### config.mk
export PLATFORM = asap7
export DESIGN_NAME = led_display_row_scanner_flat
export DESIGN_NICKNAME = d
export VERILOG_FILES = /design/src/rtl/led_display_row_scanner_if.sv /design/src/rtl/led_display_row_scanner.sv /design/src/flat_wrapper.sv
export SDC_FILE = /design/constraint.sdc
export NUM_CORES = 1
export LEC_CHECK = 0
export ABC_AREA = 1
export BUFFER_PORTS_ARGS = -buffer_cell BUFx2_ASAP7_75t_R
export CAP_MARGIN = 25
export CORE_UTILIZATION = 55
export CORNER = TC
export CTS_CLUSTER_DIAMETER = 30
export DETAILED_ROUTE_END_ITERATION = 10
export GPL_ROUTABILITY_DRIVEN = 0
export PLACE_DENSITY = 0.87
export SLEW_MARGIN = 10
export SYNTH_ARGS = -nofsm -noshare
export SYNTH_HDL_FRONTEND = slang
export SYNTH_SLANG_ARGS = --single-unit
export TNS_END_PERCENT = 10
### constraint.sdc
# times in ps, capacitances in fF
create_clock -name clk_in -period 1725 [get_ports clk_in]
set_clock_uncertainty 20 [all_clocks]
set_input_delay 172.5 -clock clk_in [delete_from_list [all_inputs] [get_ports clk_in]]
set_output_delay 172.5 -clock clk_in [all_outputs]
set_load 5 [all_outputs]
### src/rtl/led_display_row_scanner_if.sv
// Frame-memory read port and row-transfer port of the LED row scanner.
// The scanner side uses the master modport; memory and display driver use slave.
interface led_display_row_scanner_if #(
    parameter int NUM_PLANES = 4,
    parameter int ROW_W      = 96
);
    localparam int AW = $clog2(NUM_PLANES) + 4;
    typedef logic [ROW_W-1:0] rgb_row_t;

    logic          mem_rd_en_out;
    logic [AW-1:0] mem_addr_out;
    rgb_row_t      mem_data_in;
    logic          row_valid_out;
    rgb_row_t      row_out;
    logic [3:0]    row_address_out;
    logic          row_ready_in;

    modport master (
        output mem_rd_en_out, mem_addr_out, row_valid_out, row_out, row_address_out,
        input  mem_data_in, row_ready_in
    );
    modport slave (
        input  mem_rd_en_out, mem_addr_out, row_valid_out, row_out, row_address_out,
        output mem_data_in, row_ready_in
    );
endinterface

### src/rtl/led_display_row_scanner.sv
// Binary-code-modulation row scanner: reads {plane,row} words from frame memory and
// hands them to the display driver, dwelling BASE_TICKS << plane cycles per row.
module led_display_row_scanner #(
    parameter int NUM_PLANES = 4,
    parameter int BASE_TICKS = 64,
    parameter int NUM_ROWS   = 16,
    parameter int ROW_W      = 96
) (
    input  logic clk_in,
    input  logic reset_in,
    input  logic enable_in,
    output logic frame_done_out,
    led_display_row_scanner_if.master bus
);
    localparam int PW = $clog2(NUM_PLANES);
    localparam int DW = $clog2(BASE_TICKS << (NUM_PLANES - 1)) + 1;

    typedef enum logic [2:0] {IDLE, READ, CAPTURE, WAIT_READY, SEND, DWELL} state_t;

    state_t           state;
    logic [PW-1:0]    plane, nxt_plane;
    logic [3:0]       row, nxt_row;
    logic [DW-1:0]    dwell;
    logic [ROW_W-1:0] row_buf, pf_buf, send_data;
    logic             pf_valid, rd_q;
    logic             last_row, last_plane, send_now;

    assign last_row   = (row == 4'(NUM_ROWS - 1));
    assign last_plane = (plane == PW'(NUM_PLANES - 1));
    assign nxt_row    = last_row ? 4'd0 : row + 4'd1;
    assign nxt_plane  = !last_row ? plane : (last_plane ? '0 : plane + PW'(1));

    // A freshly captured word can go out on the same edge it is registered, which
    // keeps enable-to-strobe at three cycles when the driver is already ready.
    assign send_now  = (state == CAPTURE || state == WAIT_READY) &&
                       bus.row_ready_in && (dwell == '0);
    assign send_data = (state == CAPTURE) ? bus.mem_data_in : row_buf;

    always_ff @(posedge clk_in or posedge reset_in) begin
        if (reset_in) begin
            state               <= IDLE;
            plane               <= '0;
            row                 <= '0;
            dwell               <= '0;
            row_buf             <= '0;
            pf_buf              <= '0;
            pf_valid            <= 1'b0;
            rd_q                <= 1'b0;
            frame_done_out      <= 1'b0;
            bus.mem_rd_en_out   <= 1'b0;
            bus.mem_addr_out    <= '0;
            bus.row_valid_out   <= 1'b0;
            bus.row_out         <= '0;
            bus.row_address_out <= '0;
        end else begin
            bus.mem_rd_en_out <= 1'b0;
            bus.row_valid_out <= 1'b0;
            frame_done_out    <= 1'b0;
            rd_q              <= bus.mem_rd_en_out;
            if (dwell != '0) dwell <= dwell - 1'b1;

            case (state)
                IDLE: if (enable_in) begin
                    bus.mem_rd_en_out <= 1'b1;
                    bus.mem_addr_out  <= {plane, row};
                    state             <= READ;
                end
                READ: state <= CAPTURE;
                CAPTURE: begin
                    row_buf <= bus.mem_data_in;
                    state   <= WAIT_READY;
                end
                WAIT_READY: ;
                SEND: begin
                    // Prefetch the next row so its word is waiting when the dwell ends.
                    pf_valid <= 1'b0;
                    state    <= DWELL;
                    if (enable_in) begin
                        bus.mem_rd_en_out <= 1'b1;
                        bus.mem_addr_out  <= {nxt_plane, nxt_row};
                    end
                end
                DWELL: begin
                    if (rd_q) begin
                        pf_buf   <= bus.mem_data_in;
                        pf_valid <= 1'b1;
                    end
                    if (dwell == DW'(1)) begin
                        plane          <= nxt_plane;
                        row            <= nxt_row;
                        frame_done_out <= last_row && last_plane;
                        if (enable_in && pf_valid) begin
                            row_buf <= pf_buf;
                            state   <= WAIT_READY;
                        end else begin
                            state   <= IDLE;
                        end
                    end
                end
                default: state <= IDLE;
            endcase

            if (send_now) begin
                bus.row_valid_out   <= 1'b1;
                bus.row_out         <= send_data;
                bus.row_address_out <= row;
                dwell               <= DW'(BASE_TICKS) << plane;
                state               <= SEND;
            end
        end
    end
endmodule

### src/flat_wrapper.sv
// flat-port wrapper written by rule: the top's interface ports become plain ports
module led_display_row_scanner_flat 
#(
    parameter int NUM_PLANES = 4,
    parameter int BASE_TICKS = 64,
    parameter int NUM_ROWS   = 16,
    parameter int ROW_W      = 96
)
  (clk_in, reset_in, enable_in, frame_done_out, bus_mem_rd_en_out, bus_mem_addr_out, bus_row_valid_out, bus_row_out, bus_row_address_out, bus_mem_data_in, bus_row_ready_in);
  led_display_row_scanner_if #(.NUM_PLANES(NUM_PLANES), .ROW_W(ROW_W)) bus_i ();
  input  logic clk_in;
  input  logic reset_in;
  input  logic enable_in;
  output logic frame_done_out;
  output wire logic [$bits(bus_i.mem_rd_en_out)-1:0] bus_mem_rd_en_out;
  output wire logic [$bits(bus_i.mem_addr_out)-1:0] bus_mem_addr_out;
  output wire logic [$bits(bus_i.row_valid_out)-1:0] bus_row_valid_out;
  output wire logic [$bits(bus_i.row_out)-1:0] bus_row_out;
  output wire logic [$bits(bus_i.row_address_out)-1:0] bus_row_address_out;
  input wire logic [$bits(bus_i.mem_data_in)-1:0] bus_mem_data_in;
  input wire logic [$bits(bus_i.row_ready_in)-1:0] bus_row_ready_in;
  assign bus_mem_rd_en_out = bus_i.mem_rd_en_out;
  assign bus_mem_addr_out = bus_i.mem_addr_out;
  assign bus_row_valid_out = bus_i.row_valid_out;
  assign bus_row_out = bus_i.row_out;
  assign bus_row_address_out = bus_i.row_address_out;
  assign bus_i.mem_data_in = bus_mem_data_in;
  assign bus_i.row_ready_in = bus_row_ready_in;
  led_display_row_scanner #(.NUM_PLANES(NUM_PLANES), .BASE_TICKS(BASE_TICKS), .NUM_ROWS(NUM_ROWS), .ROW_W(ROW_W)) u_core (.clk_in(clk_in), .reset_in(reset_in), .enable_in(enable_in), .frame_done_out(frame_done_out), .bus(bus_i));
endmodule
==> results of run 1 <==
sequential cells by signal, indices dropped and copies added, names as in the netlist:
name / flops
u_core.bus.mem_addr_out: 6
u_core.bus.mem_rd_en_out: 1
u_core.bus.row_address_out: 4
u_core.bus.row_out: 96
u_core.bus.row_valid_out: 1
u_core.dwell: 10
u_core.frame_done_out: 1
u_core.pf_buf: 96
u_core.pf_valid: 1
u_core.plane: 2
u_core.rd_q: 1
u_core.row: 4
u_core.row_buf: 96
u_core.state: 3
cell usage after synthesis, drive strengths merged (2+ instances only):
master,instances,area (sq um)
NOR2,500,45.1
DFFASRHQN,322,122
AO21,299,26.2
INV,228,10.0
BUF,123,10.4
NAND2,122,11.0
OAI21,111,12.9
AOI21,109,12.7
XOR2,8,1.28
AND2,6,0.525
NAND3,5,0.933
OR3,4,0.350
AND3,3,0.262
OAI22,3,0.437
XNOR2,2,0.321
critical path, stage by stage (launching register included):
cell and delay (ps):
DFFASRHQNx1 95, NOR2x2 36, NAND2x2 75, NOR2x1 132, BUFx6f 62, BUFx24 56, NOR2x1 22, AO21x1 20
per-layer routing:
metal | GRT usage | vias to the layer above
M1 | - | 6323
M2 | 0.249 | 9357
M3 | 0.203 | 1049
M4 | 0.0230 | 147
M5 | 0.0215 | 2
M6 | 0 | 0
M7 | 0 | -
power by group through the flow:
stage	combinational, mW	sequential [mW]	clock (mW)
finish	0.270	0.226	0.167
global route	0.284	0.228	0.174
CTS	0.266	0.227	0.169
detailed placement	0.265	0.230	0
global placement	0.261	0.229	0
floorplan	0.248	0.228	0
path summary, 6_finish.rpt:
path / start / end / slack, ps
max in group asynchronous: reset_in / u_core.row[3] / 1364
min in group asynchronous: reset_in / u_core.bus.row_out[31] / 86
worst max register to register: u_core.state[2] / u_core.pf_buf[29] / 1111
worst min register to register: u_core.bus.mem_rd_en_out / u_core.rd_q / 32
worst min-delay path: u_core.bus.mem_rd_en_out / u_core.rd_q / 32
worst max-delay path: u_core.state[2] / u_core.pf_buf[29] / 1111
area by class of cell:
class / instances / share of cell area
Tap cell: 158 / 0.0159
Sequential cell: 322 / 0.421
Multi-Input combinational cell: 1177 / 0.388
Clock inverter: 5 / 0.00251
Tie cell: 322 / 0.0485
Timing Repair Buffer: 226 / 0.0649
Inverter: 228 / 0.0347
Clock buffer: 28 / 0.0246
metrics by stage:
step	hold slack, ps	power, mW	cells	cell area, sq um	util
final	32.0	0.664	2466	290	0.633
after global routing	35.4	0.687	2466	290	0.633
after CTS	33.0	0.662	2462	288	0.629
after detailed placement	37.1	0.495	2429	281	0.612
after global placement	34.2	0.490	2429	281	0.612
after floorplan	35.8	0.476	2172	269	-
cells by family after synthesis:
| family | Yosys count | share of synthesized area |
|---|---|---|
| buf+inv | 351 | 0.0801 |
| compound gates | 524 | 0.206 |
| simple gates | 643 | 0.230 |
| flops | 322 | 0.478 |
| other cells | 1 | 0.000171 |
| xor+xnor | 10 | 0.00628 |
==> qor.yml, run 1 <==
clock-root-buffer: "BUFx8"
cp_max_fo: 68
critPathLaunchType: "flop"
crit_arrival_ps: 658
timing.fmax_ghz: 1.63
clk_pin_slew_worst_paths_ps: 16
drtIter0Drc: 379
crit_required_ps: 1770
synth_area_per_cell_sq_um: 0.138
yosys_warnings: 1
wl_m4_um: 533
grt_pass1_wl_um: 7690
drc_errors: 0
yosysSeqAreaShare: 0.478
hold-path-cell-count: 1
place_ws_ps: 1163
clk_path_buf_depth: 3
power_frac_seq: 0.341
min_period_ps: 614
fin_setup_tns_ps: 0
power-per-cell-area_mw_per_mm2: 2290
hold_violations: 0
fp-row-count: 79
synth_seq_cells: 322
grtUsageTotal: 0.101
p_leak_nw: 206
yosysUniqueCellTypes: 28
yosys_most_used_dff: "DFFASRHQNx1"
worstRegToRegCells: 7
fin_crit_sh: 0.356
cts_resized: 0
layout_common_cells: "NOR2x1, DFFASRHQNx1, TIEHIx1"
drv_cap: 0
synthArstFlopShare: 1.00
num-fill-cells: 2251
rsz0062_at_grt: "no"
min_path_type: "flop to flop"
clk_latency_ps: 90
viasPerCell: 6.84
outcome: "completed"
num_vias: 16900
ioPinCount: 209
wirelength_um: 4690
syn_to_final_growth_pct: 13.7
first_pass_iters: 4
power.switching_uw: 266
die_x_um: 23.5
p_clk_frac: 0.252
cts_tree: "done"
cts.htree.levels: 1
numCtsBuffers: 19
dpl.hpwl_um: 3050
p_sw_frac: 0.400
synth_cells: 1851
p_int_uw: 398
finalSetupViolCount: 0
start_util: 0.557
tightestPinTransition_ps: 319
final_common_cell: "NOR2x1"
synth.cell_area_sq_um: 255
m2_length_um: 1670
grt_pass1_vias: 15600
io_buffer_count: 208
ant_nets: 0
wl_per_cell_um: 1.90
fin_nets: 2396
clkSinkCount: 322
die_area_sq_um: 554
path_class: "flop to flop"
seq_area_sq_um: 122
cts_setup_buffers: 0
multiInputGateArea_sq_um: 113
dr.max_layer_used: "M6"
fin_ws_ps: 1111
pwr-share-comb: 0.407
postCtsHoldBufs: 0
maxSlewViolCount: 0
final_layout_size_suffix_gt1_frac: 0.135
overflow: 0
die_h_um: 23.5
vdd_drop_max_v: 0.00154
cp-end-kind: "flop"
slew-limit-headroom: 0.00330
n_antenna_cell: 0
coreArea_sq_um: 458
grt_max_degree: 150
routed-wl-m3_um: 2330
Note: power is estimated with default switching activity, not from simulation.
==> run 2: changes to the inputs <==
clock period = 640 ps   (was 1725 ps; I/O delays follow)
==> run 2 against run 1 <==
Compared with the run above:
- register-to-register slack lost 970 ps
- flip-flop and latch count unchanged
- non-clock buffer count increased by 198
- hold slack got worse by 28 ps
- worst setup slack worse by 970 ps
- sequential power grew to 2.7 times the previous value
- fmax increased by 23%
==> qor.yml, run 2 (synthesis results as in run 1) <==
final_common_cell: "NOR2x1"
io_buffer_count: 208
coreArea_sq_um: 458
cp_slowest_cell: "DFFASRHQNx1"
final_layout_size_suffix_gt1_frac: 0.203
max_stage_delay_ps: 97
critPathTopFamily: "buffers and inverters"
maxSlewViolCount: 0
grt_max_degree: 143
die_area_sq_um: 554
finalSetupViolCount: 0
min_period_ps: 500
grt_pass1_wl_um: 8200
critPathLaunchType: "flop"
numCtsBuffers: 19
crit_required_ps: 682
path_class: "flop to flop"
path_buf_inv: 3
drc_errors: 0
grt_pass1_vias: 16700
cts_resized: 0
wl_per_cell_um: 1.89
timing.fmax_ghz: 2.00
die_x_um: 23.5
first_pass_iters: 4
cp-end-kind: "flop"
rsz0062_at_grt: "no"
overflow: 0
slew-limit-headroom: 0.0657
power-per-cell-area_mw_per_mm2: 5890
vdd_drop_max_v: 0.00364
crit_chain: "INVx2 -> OR3x1 -> BUFx10 -> BUFx24 -> NOR2x1 -> AO21x1 -> OAI21x1"
syn_to_final_growth_pct: 19.0
outcome: "completed"
clkSinkCount: 322
multiInputGateArea_sq_um: 113
clock-root-buffer: "BUFx8"
viasPerCell: 6.74
num_vias: 17900
cp_max_fo: 78
clk_pin_slew_worst_paths_ps: 19
reg_top3: "u_core.bus.row_out (96), u_core.pf_buf (96), u_core.row_buf (96)"
ant_nets: 0
grtUsageTotal: 0.108
cts.htree.levels: 1
min_path_type: "primary input to flop"
die_h_um: 23.5
place_ws_ps: 205
seq_area_sq_um: 122
clk_path_buf_depth: 3
tightestPinTransition_ps: 299
p_leak_nw: 221
fin_crit_sh: 0.781
crit_arrival_ps: 542
wirelength_um: 5020
fin_setup_tns_ps: 0
clk_latency_ps: 90
fin_ws_ps: 140
fin_util: 0.663
hold_violations: 0
n_antenna_cell: 0
layout_common_cells: "NOR2x1, BUFx2, DFFASRHQNx1, TIEHIx1, AO21x1"
drv_cap: 0
ioPinCount: 209
dpl.hpwl_um: 3110
drtIter0Drc: 469
fp-row-count: 79
cts_setup_buffers: 0
start_util: 0.557
num-fill-cells: 2099
fin_nets: 2594
cts_tree: "done"
==> run 2: cell count changes in the layout (fill, tap and decap cells not counted), moves of 2 or more <==
cell    change
BUFx2     +194
BUFx6f      +4
BUFx10      -2
BUFx3       +2
==> run 2: worst reg2reg max path: cells and delay by family, from the launching register on <==
kind,cells,stage delay (ps)
compound gates,2,46
flops,1,97
buf+inv,3,169
simple gates,2,141
==> run 2: final timing paths <==
| path | from | end | slack (ps) | depth (start not counted) |
|---|---|---|---|---|
| worst max-delay path | u_core.state[2] | u_core.bus.row_out[36] | 140 | 7 |
| worst min-delay path | bus_mem_data_in[13] | u_core.pf_buf[13] | 4 | 3 |
| worst max register to register | u_core.state[2] | u_core.bus.row_out[36] | 140 | 7 |
| worst min register to register | u_core.bus.mem_rd_en_out | u_core.rd_q | 37 | 1 |
| max in group asynchronous | reset_in | u_core.row_buf[11] | 411 | 5 |
| min in group asynchronous | reset_in | u_core.bus.row_out[30] | 6 | 4 |
==> run 2: final cells by class <==
cell class	count	share of cell area
timing repair buffer	424	0.109
clock inverter	5	0.00144
inverter	228	0.0333
tap	158	0.0152
multi-input combinational	1177	0.371
tie	322	0.0463
sequential	322	0.402
clock buffer	26	0.0218
==> run 2: power breakdown <==
part | internal [mW] | leakage (nW) | switching (mW) | total, mW
Clock | 0.219 | 10.7 | 0.209 | 0.428
Sequential | 0.555 | 50.2 | 0.0566 | 0.612
Combinational | 0.294 | 160 | 0.456 | 0.751
Total | 1.07 | 221 | 0.722 | 1.79
==> run 2: routing by layer <==
layer | share of wire | routed length (um) | global-route usage
M2 | 0.34 | 1700 | 0.262
M3 | 0.51 | 2560 | 0.225
M4 | 0.12 | 623 | 0.0222
M5 | 0.026 | 131 | 0.0200
M6 | 0 | 0 | 0
M7 | 0 | 0 | 0
==> run 2: timing repair <==
item,in CTS,in global routing
hold buffers,190,3
hold endpoints to repair,354,4
endpoints found under the setup margin,0,0
==> run 2: per-stage QoR <==
stage	power [mW]	hold WS, ps	area, sq um	cells
final	1.79	3.79	304	2662
after detailed placement	1.34	33.9	281	2435
after global placement	1.32	33.0	281	2435
after floorplan	1.28	35.8	269	2172
after global routing	1.85	0.00400	304	2662
after CTS	1.78	0.473	302	2656
==> run 3: changes to the inputs <==
clock period = 480 ps   (was 640 ps; I/O delays follow)
==> run 3 against run 2 <==
Compared with the run above:
- sequential power rose by 33%
- global-route usage increased by 0.68 points
- power grew 33%
- sequential share of layout area down 1.2 points
- hold slack lost 0.68 ps
- non-clock buffer count increased by 115
- first-iteration DRC count decreased by 8.7%
==> qor.yml, run 3 (synthesis results as in run 1) <==
outcome: "completed"
clock-root-buffer: "BUFx8"
first_pass_iters: 4
overflow: 0
num_vias: 18400
critPathLaunchType: "flop"
fin_cells: 2779
n_antenna_cell: 0
cpMostUsedCell: "NOR2x1"
min_period_ps: 437
coreArea_sq_um: 458
max_stage_delay_ps: 100
die_h_um: 23.5
grt_max_degree: 120
final_common_cell: "BUFx2"
vdd_drop_max_v: 0.00478
cp-end-kind: "flop"
cts_setup_buffers: 0
cts.htree.levels: 1
fin_util: 0.683
final_layout_size_suffix_gt1_frac: 0.238
cp_slowest_cell: "DFFASRHQNx1"
crit_arrival_ps: 485
start_util: 0.557
viasPerCell: 6.63
cts_tree: "done"
slew-limit-headroom: 0.0385
clk_pin_slew_worst_paths_ps: 17
power-per-cell-area_mw_per_mm2: 7620
crit_required_ps: 528
drtIter0Drc: 428
wl_per_cell_um: 1.90
routed-wl-m3_um: 2730
wl_m4_um: 646
grt_pass1_wl_um: 8650
p_leak_nw: 236
place_ws_ps: 69.3
drc_errors: 0
fin_nets: 2709
min_path_type: "primary input to flop"
dpl.hpwl_um: 3350
tightestPinTransition_ps: 308
clkSinkCount: 322
path_class: "flop to flop"
fp-row-count: 79
fin_crit_sh: 0.911
grt_pass1_vias: 17500
reg_top3: "u_core.bus.row_out (96), u_core.pf_buf (96), u_core.row_buf (96)"
clk_latency_ps: 90
fin_ws_ps: 42.7
clk_path_buf_depth: 3
grtUsageTotal: 0.115
maxSlewViolCount: 0
numCtsBuffers: 19
place_inst: 2449
rsz0062_at_grt: "no"
ioPinCount: 209
layout_common_cells: "BUFx2, NOR2x1, DFFASRHQNx1, TIEHIx1, AO21x1"
finalSetupViolCount: 0
cts_resized: 0
ant_nets: 0
timing.fmax_ghz: 2.29
crit_chain: "NOR2x2 -> NAND2x2 -> NOR2x1 -> BUFx24 -> NOR2x1 -> AO21x1 -> BUFx2"
io_buffer_count: 208
fin_setup_tns_ps: 0
die_x_um: 23.5
drv_cap: 0
cp_max_fo: 94
power_mw: 2.39
syn_to_final_growth_pct: 22.7
m2_length_um: 1760
hold_violations: 0
wirelength_um: 5280
die_area_sq_um: 554
run 3: final timing paths:
path	startpoint	end	slack (ps)	cells past startpoint
setup / recovery	u_core.state[2]	u_core.pf_buf[37]	43	7
hold / removal	bus_mem_data_in[34]	u_core.pf_buf[34]	3	4
setup reg to reg	u_core.state[2]	u_core.pf_buf[37]	43	7
hold reg to reg	u_core.bus.mem_rd_en_out	u_core.rd_q	35	1
max in group asynchronous	reset_in	u_core.row_buf[43]	198	8
min in group asynchronous	reset_in	u_core.bus.row_out[30]	16	6
run 3: area by class of cell:
class / instances / area (sq um)
inverters: 228 / 10.1
flip-flops and latches: 322 / 122
multi-input cells: 1177 / 113
fillers: 2024 / 145
clock buffers: 26 / 6.58
clock inverters: 7 / 0.816
well taps: 158 / 4.61
repair buffers: 539 / 42.2
tie cells: 322 / 14.1
run 3: stage by stage:
stage               hold WS (ps)  cell area (sq um)
floorplan                   35.8                269
global placement            32.0                284
detailed placement          32.0                284
CTS                        0.289                313
global route              0.0323                313
finish                      3.11                313
run 3: timing repair:
action | CTS | global route
hold buffers | 294 | 2
endpoints found under the setup margin | 0 | 0
hold endpoints to repair | 415 | 11
run 3: critical path, delay by kind of cell, from the launching register on:
kind            cells  cell delay, ps
compound gates      1              23
buf+inv             2              63
flops               1             100
simple gates        4             136
run 3: power breakdown:
part / total [mW] / internal [mW] / switching (mW)
clock network: 0.573 / 0.291 / 0.282
logic: 0.998 / 0.382 / 0.615
registers: 0.816 / 0.740 / 0.0752
total: 2.39 / 1.41 / 0.972
run 3: layer usage:
metal,up-vias,track usage,share of wire
M6,0,0,0
M4,135,0.0213,0.12
M7,-,0,0
M3,1290,0.245,0.52
M2,10100,0.276,0.33
M5,0,0.0194,0.025
M1,6949,-,-
